$ cat src/rtl/var_cell.sv
// var_cell: per-variable assignment state for a hardware SAT solver.
// Tracks whether the variable is free, decided, implied or in conflict.
// Also tracks the decision level and value at which the variable was assigned.
// Optional feature: define VAR_CELL_PHASE_SAVE_EN to add phase saving.
// With phase saving, decisions reuse the last value the variable had
// before it was backtracked to FREE.
module var_cell #(
   parameter int unsigned LVL_W = 8
) (
   input  logic             clk,
   input  logic             rst,
   input  logic             wr_i,
   input  logic [1:0]       wr_value_i,
   input  logic [LVL_W-1:0] wr_level_i,
   input  logic             decide_i,
   input  logic [1:0]       decide_value_i,
   input  logic [LVL_W-1:0] cur_level_i,
   input  logic [1:0]       imp_i,
   input  logic             backtrack_i,
   input  logic [LVL_W-1:0] bkt_level_i,
   output logic [2:0]       var_value_o,
   output logic [LVL_W-1:0] level_o,
   output logic             newimp_o,
   output logic             conflict_o
);

   typedef enum logic [1:0] {
      S_FREE     = 2'd0,
      S_DECIDED  = 2'd1,
      S_IMPLIED  = 2'd2,
      S_CONFLICT = 2'd3
   } state_t;

   state_t           r_state;
   state_t           r_prior;      // state kind held before entering CONFLICT
   logic [1:0]       r_value;      // value retained through CONFLICT
   logic [LVL_W-1:0] r_level;
   logic [2:0]       r_var_value;
   logic             r_newimp;
   logic             r_conflict;

   logic [1:0]       w_dec_val;
   logic             w_dec_ok;
   logic             w_bkt_clear;

   // A backtrack only unassigns a variable assigned strictly above the target level
   assign w_bkt_clear = (r_state != S_FREE) && (r_level > bkt_level_i);

`ifdef VAR_CELL_PHASE_SAVE_EN
   logic [1:0] r_phase;

   // Remember the last real polarity whenever a backtrack frees the variable
   always_ff @(posedge clk or posedge rst) begin
      if (rst) begin
         r_phase <= 2'b01;
      end else if (!wr_i && backtrack_i && w_bkt_clear && (^r_value)) begin
         r_phase <= r_value;
      end
   end

   assign w_dec_val = r_phase;
`else
   assign w_dec_val = decide_value_i;
`endif

   // Only a definite polarity (false or true) can be decided
   assign w_dec_ok = ^w_dec_val;

   // Assignment FSM; priority is write, then backtrack, then decide, then implication
   always_ff @(posedge clk or posedge rst) begin
      if (rst) begin
         r_state     <= S_FREE;
         r_prior     <= S_FREE;
         r_value     <= '0;
         r_level     <= '0;
         r_var_value <= '0;
         r_newimp    <= 1'b0;
         r_conflict  <= 1'b0;
      end else begin
         r_newimp <= 1'b0;
         if (wr_i) begin
            case (wr_value_i)
               2'd0: begin
                  r_state     <= S_FREE;
                  r_value     <= '0;
                  r_level     <= '0;
                  r_var_value <= '0;
                  r_conflict  <= 1'b0;
               end
               2'd3: begin
                  r_state     <= S_CONFLICT;
                  r_prior     <= S_FREE;
                  r_value     <= '0;
                  r_level     <= wr_level_i;
                  r_var_value <= 3'b110;
                  r_conflict  <= 1'b1;
               end
               default: begin
                  r_state     <= S_DECIDED;
                  r_value     <= wr_value_i;
                  r_level     <= wr_level_i;
                  r_var_value <= {wr_value_i, 1'b0};
                  r_conflict  <= 1'b0;
               end
            endcase
         end else if (backtrack_i) begin
            if (w_bkt_clear) begin
               r_state     <= S_FREE;
               r_value     <= '0;
               r_level     <= '0;
               r_var_value <= '0;
               r_conflict  <= 1'b0;
            end else if (r_state == S_CONFLICT) begin
               // Restore whatever the conflict interrupted; a conflict that
               // arose from FREE restores a clean FREE at level 0
               r_state     <= r_prior;
               r_var_value <= {r_value, (r_prior == S_IMPLIED)};
               r_conflict  <= 1'b0;
               if (r_prior == S_FREE) begin
                  r_level <= '0;
               end
            end
         end else begin
            unique case (r_state)
               S_FREE: begin
                  if (decide_i && w_dec_ok) begin
                     r_state     <= S_DECIDED;
                     r_value     <= w_dec_val;
                     r_level     <= cur_level_i;
                     r_var_value <= {w_dec_val, 1'b0};
                  end else if (imp_i == 2'd3) begin
                     r_state     <= S_CONFLICT;
                     r_prior     <= S_FREE;
                     r_value     <= '0;
                     r_level     <= cur_level_i;
                     r_var_value <= 3'b110;
                     r_conflict  <= 1'b1;
                  end else if (imp_i != 2'd0) begin
                     r_state     <= S_IMPLIED;
                     r_value     <= imp_i;
                     r_level     <= cur_level_i;
                     r_var_value <= {imp_i, 1'b1};
                     r_newimp    <= 1'b1;
                  end
               end
               S_DECIDED, S_IMPLIED: begin
                  if ((imp_i != 2'd0) && (imp_i != r_value)) begin
                     r_state     <= S_CONFLICT;
                     r_prior     <= r_state;
                     r_var_value <= 3'b110;
                     r_conflict  <= 1'b1;
                  end
               end
               S_CONFLICT: begin
                  // Held until backtrack or write
               end
            endcase
         end
      end
   end

   assign var_value_o = r_var_value;
   assign level_o     = r_level;
   assign newimp_o    = r_newimp;
   assign conflict_o  = r_conflict;

endmodule

$ cat config.mk
export PLATFORM = ihp-sg13g2
export DESIGN_NAME = var_cell
export DESIGN_NICKNAME = d
export VERILOG_FILES = /design/src/rtl/var_cell.sv
export SDC_FILE = /design/constraint.sdc
export NUM_CORES = 1
export LEC_CHECK = 0
export BUFFER_PORTS_ARGS = -buffer_cell sg13g2_buf_4
export CAP_MARGIN = 5
export CORE_UTILIZATION = 53
export CTS_CLUSTER_DIAMETER = 80
export CTS_CLUSTER_SIZE = 5
export DETAILED_ROUTE_END_ITERATION = 10
export GPL_ROUTABILITY_DRIVEN = 0
export PLACE_DENSITY = 0.81
export SETUP_SLACK_MARGIN = 0.2
export SLEW_MARGIN = 20
export SYNTH_ARGS = -nofsm -noshare
export SYNTH_HDL_FRONTEND = slang
export SYNTH_SLANG_ARGS = --single-unit
$ cat constraint.sdc
create_clock -name clk -period 2 [get_ports clk]
set_clock_uncertainty 0.2 [all_clocks]
set_input_delay 0.4 -clock clk [delete_from_list [all_inputs] [get_ports clk]]
set_output_delay 0.4 -clock clk [all_outputs]
set_load 0.05 [all_outputs]
==> impl_metrics.py, run 1 <==
metrics = {
    "clocking": {
        "clock-sinks": 19,
        "clkSlewWorstSetupHoldPaths_ps": 60,
        "cts_root_buf": "buf_2",
        "clockBufferDepth": 2,
        "cts_max_level": 2,
        "cts_made_buffers": 5,
        "cts_tree": "built",
        "holdBufCountCts": 0,
        "clock_latency_ps": 180,
    },
    "finish": {
        "area_growth_pct": 30.8,
        "layout-drive-gt1-share_pct": 24.6,
        "postLayoutCellArea_mm2": 0.00337,
        "nets": 276,
        "mostFrequentLayoutCells": "buf_4, inv_1, o21ai_1, dfrbpq_1, mux2_1",
        "n_antenna_cell": 0,
        "final_common_cell": "buf_4",
    },
    "drt": {
        "avgViaCountPerCell": 6.32,
        "detail-route-antenna-nets": 0,
        "vias": 1516,
        "wl_per_cell_um": 24.6,
        "drt_iter0_markers": 164,
        "drc_errors": 0,
        "drt_wl_total_um": 5910,
        "drt_first_pass_iters": 4,
    },
    "setup_path": {
        "cp_data_required_time_ps": 1870,
        "startpoint_type": "input pin",
        "critPathMaxStageDelay_ps": 190,
        "slowest_stage": "nor4_2",
        "reg2reg_slack_ps": 320,
        "setup.worst_path.class": "in -> reg",
        "r2r-end": "level_o[2]",
        "worstRegToRegCells": 8,
        "cp_max_fo": 4,
        "r2r_start": "level_o[2]",
        "cp_cell_sequence": "buf_4, xnor2_1, nand3b_1, nor4_2, a21o_2, o21ai_1, o21ai_1, buf_1, mux2_1",
        "end_kind": "flip-flop",
        "cp_data_arrival_time_ps": 1590,
        "cpMostUsedCell": "o21ai_1",
    },
    "die": {
        "dieArea_mm2": 0.0110,
        "start_util_pct": 54.7,
        "die_w_um": 105,
        "core_mm2": 0.00470,
        "row_count": 18,
        "ioPinCount": 48,
        "die_h_um": 105,
        "tap_cells": 0,
    },
    "synth": {
        "syn-cell-area_mm2": 0.00257,
        "synth_top_area_share_pct": 36.2,
        "ys_seq_area_share_pct": 36.2,
        "syn_nets": 215,
        "ys_seq_elements": 19,
        "yosysWarningCount": 1,
        "syn_avg_cell_area_um2": 14.3,
        "synth_top_cell_by_area": "dfrbpq_1",
        "synth.distinct_cells": 25,
        "synth_cells": 180,
        "synthTopCellsByArea": "dfrbpq_1, mux2_1, o21ai_1",
    },
    "placement": {
        "placed_area_mm2": 0.00329,
        "portBuffers": 47,
        "dp_hpwl_um": 5010,
    },
    "timing": {
        "maxSlewHeadroom_pct": 90.1,
        "period_share_pct": 85.7,
        "fmax_ghz": 0.583,
        "rsz0062_at_grt": "yes",
        "fin_crit_ps": 1710,
        "drv_fanout": 0,
        "worst_pin_slew_ps": 249,
        "tns_ps": 0,
        "setup_viol": 0,
        "drv_slew": 0,
        "final_hold_viol_count": 0,
    },
    "grt": {
        "grt_max_degree": 9,
        "antenna_found_initial": 0,
        "overflow": 0,
        "grt_pass1_wl_um": 9390,
        "track_usage_pct": 7.71,
        "grt_pass1_vias": 1466,
    },
    "flow_run": {
        "cap_violations": 0,
    },
    "pwr": {
        "p_per_area_mw_per_mm2": 398,
        "p_leak_uw": 0.107,
        "ir_drop_mv": 2.43,
    },
    "worst_hold_path": {
        "min-delay-start": "r_value[1]",
        "hp-class": "reg -> reg",
        "holdPathEnd": "r_value[1]",
        "hold_path_depth": 1,
    },
    "status": {
        "status": "completed",
    },
}
worst max path at each step:
stage          slack, ps  cells after the start          to            from
2_1_floorplan        250                      8  level_o[6]  bkt_level_i[2]
3_3_place_gp         120                      9  level_o[1]  bkt_level_i[2]
3_5_place_dp          40                      9  level_o[2]  bkt_level_i[2]
4_1_cts              240                      9  level_o[0]  bkt_level_i[2]
5_1_grt              200                      8  level_o[0]      level_o[2]
6_report             290                      9  level_o[2]  bkt_level_i[2]
what timing repair did:
action	4_1_cts	5_1_grt
setup endpoints to repair	0	12
gates resized for setup	0	1
setup buffers	0	1
layout make-up:
class / count / area, um2
Clock buffer: 5 / 45.4
Clock inverter: 1 / 5.44
Inverter: 22 / 120
Multi-Input combinational cell: 133 / 1480
Fill cell: 222 / 1340
Timing Repair Buffer: 60 / 782
Sequential cell: 19 / 931
critical path: cells and delay by family:
family	cells	cell delay, ps
simple gates	2	340
buf+inv	2	230
mux	1	180
xor+xnor	1	90
compound gates	3	360
state kept, by name, indices dropped and copies added, names as in the netlist:
signal       flops
var_value_o      3
r_prior          2
r_value          2
r_state          2
conflict_o       1
newimp_o         1
level_o          8
metal layers:
layer | vias up | GRT usage, % | wire length (um)
Metal5 | - | 0 | 7
Metal4 | 2 | 0 | 253
Metal3 | 59 | 10.9 | 2470
Metal2 | 683 | 21.3 | 3180
Metal1 | 772 | - | -
power by group:
group          total [uW]  internal (uW)  switching (uW)
logic                 522            245             276
registers             686            627            58.7
clock network         132           51.3            80.8
total                1340            924             416
per-stage QoR:
step | hold slack [ps] | utilization [%] | worst slack [ps] | total power (uW) | std cells
floorplan | 99.1 | - | 248 | 1030 | 180
global placement | 111 | 70.1 | 115 | 1200 | 233
detailed placement | 113 | 70.1 | 41.3 | 1210 | 233
CTS | 130 | 71.1 | 242 | 1340 | 239
global route | 150 | 71.6 | 198 | 1410 | 240
finish | 127 | 71.6 | 285 | 1340 | 240
cell usage after synthesis:
cell,instances
a221oi_1,5
a22oi_1,12
nor2b_2,1
buf_1,5
or3_1,1
xnor2_1,1
a21o_2,1
a21o_1,4
and2_1,2
nand2_1,11
mux2_1,17
nor2_1,7
nand3b_1,3
nand2b_1,8
nor4_1,3
dfrbpq_1,19
o21ai_1,20
nor4_2,1
xor2_1,6
buf_4,1
nor3_1,4
a21oi_1,13
nand3_1,5
inv_1,22
nor2b_1,8
cell families (layout without fill, tap and decap cells):
logic type	after synthesis	after routing	share of synthesized area (%)
XOR/XNOR	7	7	3.95
flip-flops	19	19	36.2
buffers and inverters	28	88	6.63
AND/OR/NAND/NOR	54	54	19.2
multiplexers	17	17	12.0
AO/OA/AOI/OAI	55	55	22.1
No activity file was read; power rests on OpenSTA's default activity.
==> run 2, diff against run 1 <==
--- a/config.mk
+++ b/config.mk
@@ -7,14 +7,16 @@
 export LEC_CHECK = 0
 export BUFFER_PORTS_ARGS = -buffer_cell sg13g2_buf_4
 export CAP_MARGIN = 5
-export CORE_UTILIZATION = 53
+export CELL_PAD_IN_SITES_DETAIL_PLACEMENT = 0
+export CELL_PAD_IN_SITES_GLOBAL_PLACEMENT = 1
+export CORE_UTILIZATION = 40
 export CTS_CLUSTER_DIAMETER = 80
 export CTS_CLUSTER_SIZE = 5
 export DETAILED_ROUTE_END_ITERATION = 10
 export GPL_ROUTABILITY_DRIVEN = 0
-export PLACE_DENSITY = 0.81
+export PLACE_DENSITY_LB_ADDON = 0.1
+export REMOVE_ABC_BUFFERS = 1
 export SETUP_SLACK_MARGIN = 0.2
-export SLEW_MARGIN = 20
 export SYNTH_ARGS = -nofsm -noshare
 export SYNTH_HDL_FRONTEND = slang
 export SYNTH_SLANG_ARGS = --single-unit
==> run 2 against run 1 <==
Setup slack gained 28 ps. Fmax grew 1.7%. Worst hold slack lost 7.4 ps. Clock power grew 37%. Largest cell class unchanged. Non-clock buffer count shrank 1. Largest power group unchanged. Cell count shrank 0.42%. Sequential power is essentially flat.
==> impl_metrics.py, run 2 (synthesis gave the netlist of run 1 again) <==
metrics = {
    "status": {
        "status": "completed",
    },
    "finish": {
        "nets": 275,
        "n_antenna_cell": 0,
        "area_growth_pct": 31.5,
        "layout-drive-gt1-share_pct": 23.8,
        "final_common_cell": "buf_4",
        "largest_register_ffs": 8,
        "fin_cells": 239,
        "mostFrequentLayoutCells": "buf_4, inv_1, o21ai_1, dfrbpq_1, mux2_1",
    },
    "placement": {
        "dp_hpwl_um": 5040,
        "post-place-cells": 233,
        "portBuffers": 47,
    },
    "worst_hold_path": {
        "hp-class": "reg -> reg",
    },
    "die": {
        "die_w_um": 115,
        "die_h_um": 115,
        "dieArea_mm2": 0.0133,
        "tap_cells": 0,
        "start_util_pct": 42.7,
        "row_count": 20,
        "ioPinCount": 48,
        "core_mm2": 0.00602,
    },
    "drt": {
        "drt_iter0_markers": 43,
        "drt-metal2-wl_um": 3230,
        "drt_wl_total_um": 5970,
        "wl_metal4_um": 148,
        "vias": 1461,
        "wl_per_cell_um": 25.0,
        "avgViaCountPerCell": 6.11,
        "detail-route-antenna-nets": 0,
        "drt_first_pass_iters": 4,
        "top_layer": "Metal4",
        "drc_errors": 0,
        "wl_metal3_um": 2590,
    },
    "timing": {
        "maxSlewHeadroom_pct": 89.7,
        "rsz0062_at_grt": "no",
        "worst_pin_slew_ps": 257,
        "fmax_ghz": 0.593,
        "fin_crit_ps": 1690,
        "final_hold_viol_count": 0,
        "drv_fanout": 0,
        "drv_slew": 0,
        "setup_viol": 0,
        "tns_ps": 0,
        "holdWs_ps": 120,
        "period_share_pct": 84.3,
    },
    "clocking": {
        "clock-sinks": 19,
        "cts_setup_buffers": 0,
        "clock_latency_ps": 190,
        "clkSlewWorstSetupHoldPaths_ps": 40,
        "cts_tree": "built",
        "cts_root_buf": "buf_4",
        "cts_made_buffers": 5,
        "holdBufCountCts": 0,
        "cts_max_level": 2,
        "clockBufferDepth": 2,
    },
    "pwr": {
        "p_leak_uw": 0.183,
        "p_per_area_mw_per_mm2": 410,
        "ir_drop_mv": 2.82,
    },
    "grt": {
        "grt_pass1_wl_um": 9630,
        "grt_max_degree": 9,
        "grt_pass1_vias": 1541,
        "overflow": 0,
        "antenna_found_initial": 0,
        "track_usage_pct": 6.37,
    },
    "setup_path": {
        "setup.worst_path.class": "in -> reg",
        "cp_data_required_time_ps": 1870,
        "cp_max_fo": 8,
        "startpoint_type": "input pin",
        "cp_data_arrival_time_ps": 1560,
        "end_kind": "flip-flop",
    },
    "flow_run": {
        "cap_violations": 0,
    },
}
==> run 2: critical path, stage by stage <==
cell and delay [ps]:
buf_4 70, xnor2_1 80, nand3b_1 140, nor4_2 190, a21o_2 150, o21ai_1 80
o21ai_1 100, buf_2 160, mux2_1 190
==> run 2: final timing paths <==
check | endpoint | cells past startpoint | slack, ps | start
min reg2reg | r_value[1] | 1 | 120 | r_value[1]
min in group asynchronous | newimp_o | 2 | 280 | rst
max | level_o[3] | 9 | 310 | bkt_level_i[2]
max reg2reg | level_o[3] | 8 | 330 | level_o[2]
max in group asynchronous | level_o[6] | 3 | 1000 | rst
min | r_value[1] | 1 | 120 | r_value[1]
==> run 2: area by class of cell <==
cell class                      instances  area [um2]
Clock buffer                            5        72.6
Clock inverter                          1        5.44
Timing Repair Buffer                   59         771
Sequential cell                        19         931
Multi-Input combinational cell        133        1480
Inverter                               22         120
Fill cell                             361        2640
==> run 2: routing by layer <==
layer | track usage [%] | vias to the layer above
Metal1 | - | 772
Metal2 | 16.3 | 656
Metal3 | 9.98 | 33
Metal4 | 0 | 0
Metal5 | 0 | -
==> run 2: where the power goes <==
part           total, uW  internal [uW]  switching (uW)
Clock                181           93.3            87.9
Combinational        516            242             273
Sequential           688            630            58.0
==> run 2: what timing repair did <==
item / 4_1_cts / 5_1_grt
endpoints found under the hold margin: 0 / 0
endpoints found under the setup margin: 0 / 12
gates resized for setup: 0 / 1
==> run 2: stage by stage <==
step,total power [uW],setup WS [ps],utilization [%],instance area [um2]
after global routing,1460,204,56.1,3380
after CTS,1390,246,56.0,3370
after detailed placement,1210,44.3,54.7,3290
after floorplan,1020,41.4,-,2520
final,1390,313,56.1,3380
after global placement,1200,105,54.7,3290
==> run 3, diff against run 2 <==
--- a/config.mk
+++ b/config.mk
@@ -9,7 +9,7 @@
 export CAP_MARGIN = 5
 export CELL_PAD_IN_SITES_DETAIL_PLACEMENT = 0
 export CELL_PAD_IN_SITES_GLOBAL_PLACEMENT = 1
-export CORE_UTILIZATION = 40
+export CORE_UTILIZATION = 36
 export CTS_CLUSTER_DIAMETER = 80
 export CTS_CLUSTER_SIZE = 5
 export DETAILED_ROUTE_END_ITERATION = 10
==> constraint.sdc (replaced) <==
create_clock -name clk -period 1.5 [get_ports clk]
set_clock_uncertainty 0.2 [all_clocks]
set_input_delay 0.3 -clock clk [delete_from_list [all_inputs] [get_ports clk]]
set_output_delay 0.3 -clock clk [all_outputs]
set_load 0.05 [all_outputs]
==> run 3 against run 2 <==
The flow now finishes with violations (negative setup slack). Setup slack got worse by 400 ps. Clock-buffer cell count did not move. Combinational power rose by 61%. Total power rose by 42%. Utilization barely moved. Wire length rose by 4.8%. Critical endpoint is now level_o[4]. Highest routed layer is now Metal5.
==> impl_metrics.py, run 3 (synthesis gave the netlist of run 1 again) <==
metrics = {
    "status": {
        "status": "finished with violations",
        "violations": "negative setup slack",
    },
    "setup_path": {
        "cp_max_fo": 8,
        "crit_family": "compound AO/OA/AOI/OAI gates",
        "slowest_stage": "dfrbpq_2",
        "critical_path_depth": 9,
        "crit_path_start": "level_o[3]",
        "startpoint_type": "flip-flop",
        "cp_data_arrival_time_ps": 1460,
        "worstRegToRegCells": 9,
        "r2r_start": "level_o[3]",
        "end_kind": "flip-flop",
        "cp_data_required_time_ps": 1370,
        "reg2reg_slack_ps": -90,
        "cpMostUsedCell": "o21ai_1",
        "crit_end": "level_o[4]",
        "critPathMaxStageDelay_ps": 190,
        "setup.worst_path.class": "reg -> reg",
        "r2r-end": "level_o[4]",
        "critical_path_buf_inv_count": 2,
        "cp_cell_sequence": "nor2b_2, nand3b_1, buf_1, o21ai_1, a221oi_1, o21ai_1, o21ai_1, buf_8, mux2_1",
    },
    "placement": {
        "post-place-cells": 268,
        "dp_hpwl_um": 5380,
        "portBuffers": 47,
    },
    "worst_hold_path": {
        "hp-class": "reg -> reg",
    },
    "clocking": {
        "cts_tree": "built",
        "clock-sinks": 19,
        "cts_made_buffers": 5,
        "cts_root_buf": "buf_4",
        "clockBufferDepth": 2,
        "clkSlewWorstSetupHoldPaths_ps": 40,
        "holdBufCountCts": 0,
        "clock_latency_ps": 180,
        "cts_max_level": 2,
    },
    "finish": {
        "largest_register_ffs": 8,
        "nets": 315,
        "final_common_cell": "buf_4",
        "mostFrequentLayoutCells": "buf_4, buf_1, inv_1, o21ai_1, mux2_1",
        "layout-drive-gt1-share_pct": 28.7,
        "area_growth_pct": 45.6,
        "n_antenna_cell": 0,
        "fin_cells": 279,
    },
    "timing": {
        "worst_pin_slew_ps": 189,
        "fin_crit_ps": 1590,
        "drv_slew": 0,
        "final_hold_viol_count": 0,
        "tns_ps": -1090,
        "setup_viol": 16,
        "maxSlewHeadroom_pct": 92.5,
        "setup_ws_ps": -88.3,
        "drv_fanout": 0,
        "fmax_ghz": 0.630,
        "period_share_pct": 106,
        "rsz0062_at_grt": "yes",
    },
    "drt": {
        "drt_first_pass_iters": 4,
        "detail-route-antenna-nets": 0,
        "vias": 1568,
        "drt_iter0_markers": 57,
        "avgViaCountPerCell": 5.62,
        "drt_wl_total_um": 6260,
        "drc_errors": 0,
        "wl_per_cell_um": 22.4,
    },
    "pwr": {
        "ir_drop_mv": 8.84,
        "p_per_area_mw_per_mm2": 525,
        "p_leak_uw": 0.202,
    },
    "die": {
        "core_mm2": 0.00667,
        "row_count": 21,
        "tap_cells": 0,
        "dieArea_mm2": 0.0143,
        "die_w_um": 120,
        "start_util_pct": 38.6,
        "ioPinCount": 48,
        "die_h_um": 120,
    },
    "grt": {
        "grt_pass1_wl_um": 9660,
        "overflow": 0,
        "grt_max_degree": 9,
        "grt_pass1_vias": 1576,
        "antenna_found_initial": 0,
        "track_usage_pct": 6.05,
    },
    "flow_run": {
        "cap_violations": 0,
    },
}
[run 3: changes by cell type in the layout (fill, tap and decap cells not counted), sizes merged]
cell / previous run / this run
buf: 64 / 104
[run 3: repair_timing]
item,in CTS,in global routing
pin swaps,9,8
resized for setup,10,6
setup endpoints to repair,18,18
hold endpoints to repair,0,0
setup buffers,5,0
[run 3: routing by layer]
layer | routed length, um | vias to the layer above | global-route usage, % | part of all wire, %
Metal1 | - | 845 | - | -
Metal5 | 5 | - | 0 | 0.080
Metal4 | 125 | 2 | 0.200 | 2.0
Metal2 | 3390 | 681 | 14.7 | 54
Metal3 | 2740 | 40 | 9.87 | 44
[run 3: worst min-delay path by stage]
stage	slack (ps)	depth (start not counted)	end	startpoint
after floorplan	100	1	r_value[0]	r_value[0]
after detailed placement	110	1	r_value[1]	r_value[1]
after global placement	110	1	r_value[0]	r_value[0]
after global routing	140	1	r_value[0]	r_value[0]
after CTS	120	1	r_value[1]	r_value[1]
final	120	1	var_value_o[2]	var_value_o[2]
[run 3: worst reg2reg max path, stage by stage (launching register included)]
cell and delay (ps):
dfrbpq_2 190, nor2b_2 110, nand3b_1 100, buf_1 80
o21ai_1 60, a221oi_1 190, o21ai_1 110, o21ai_1 150
buf_8 120, mux2_1 160
[run 3: report_power, final]
part,switching [uW],internal [uW]
clock,108,124
sequential,54.9,847
combinational,421,409
[run 3: cell type report]
cell class                 instances  area (um2)
timing repair buffer              99        1100
clock inverter                     1        5.44
inverter                          22         120
sequential                        19         940
multi-input combinational        133        1510
clock buffer                       5        72.6
fill                             407        2920
[run 3: through the flow]
step                hold WS (ps)  util [%]  power [uW]  instance area (um2)  setup WS [ps]
floorplan                   99.1         -        1360                 2520           -456
detailed placement           112      53.6        1700                 3580           -251
global route                 139      56.2        2070                 3750           -177
global placement             109      53.6        1690                 3580           -208
finish                       121      56.2        1970                 3750          -88.3
CTS                          124      55.8        1970                 3720          -96.8
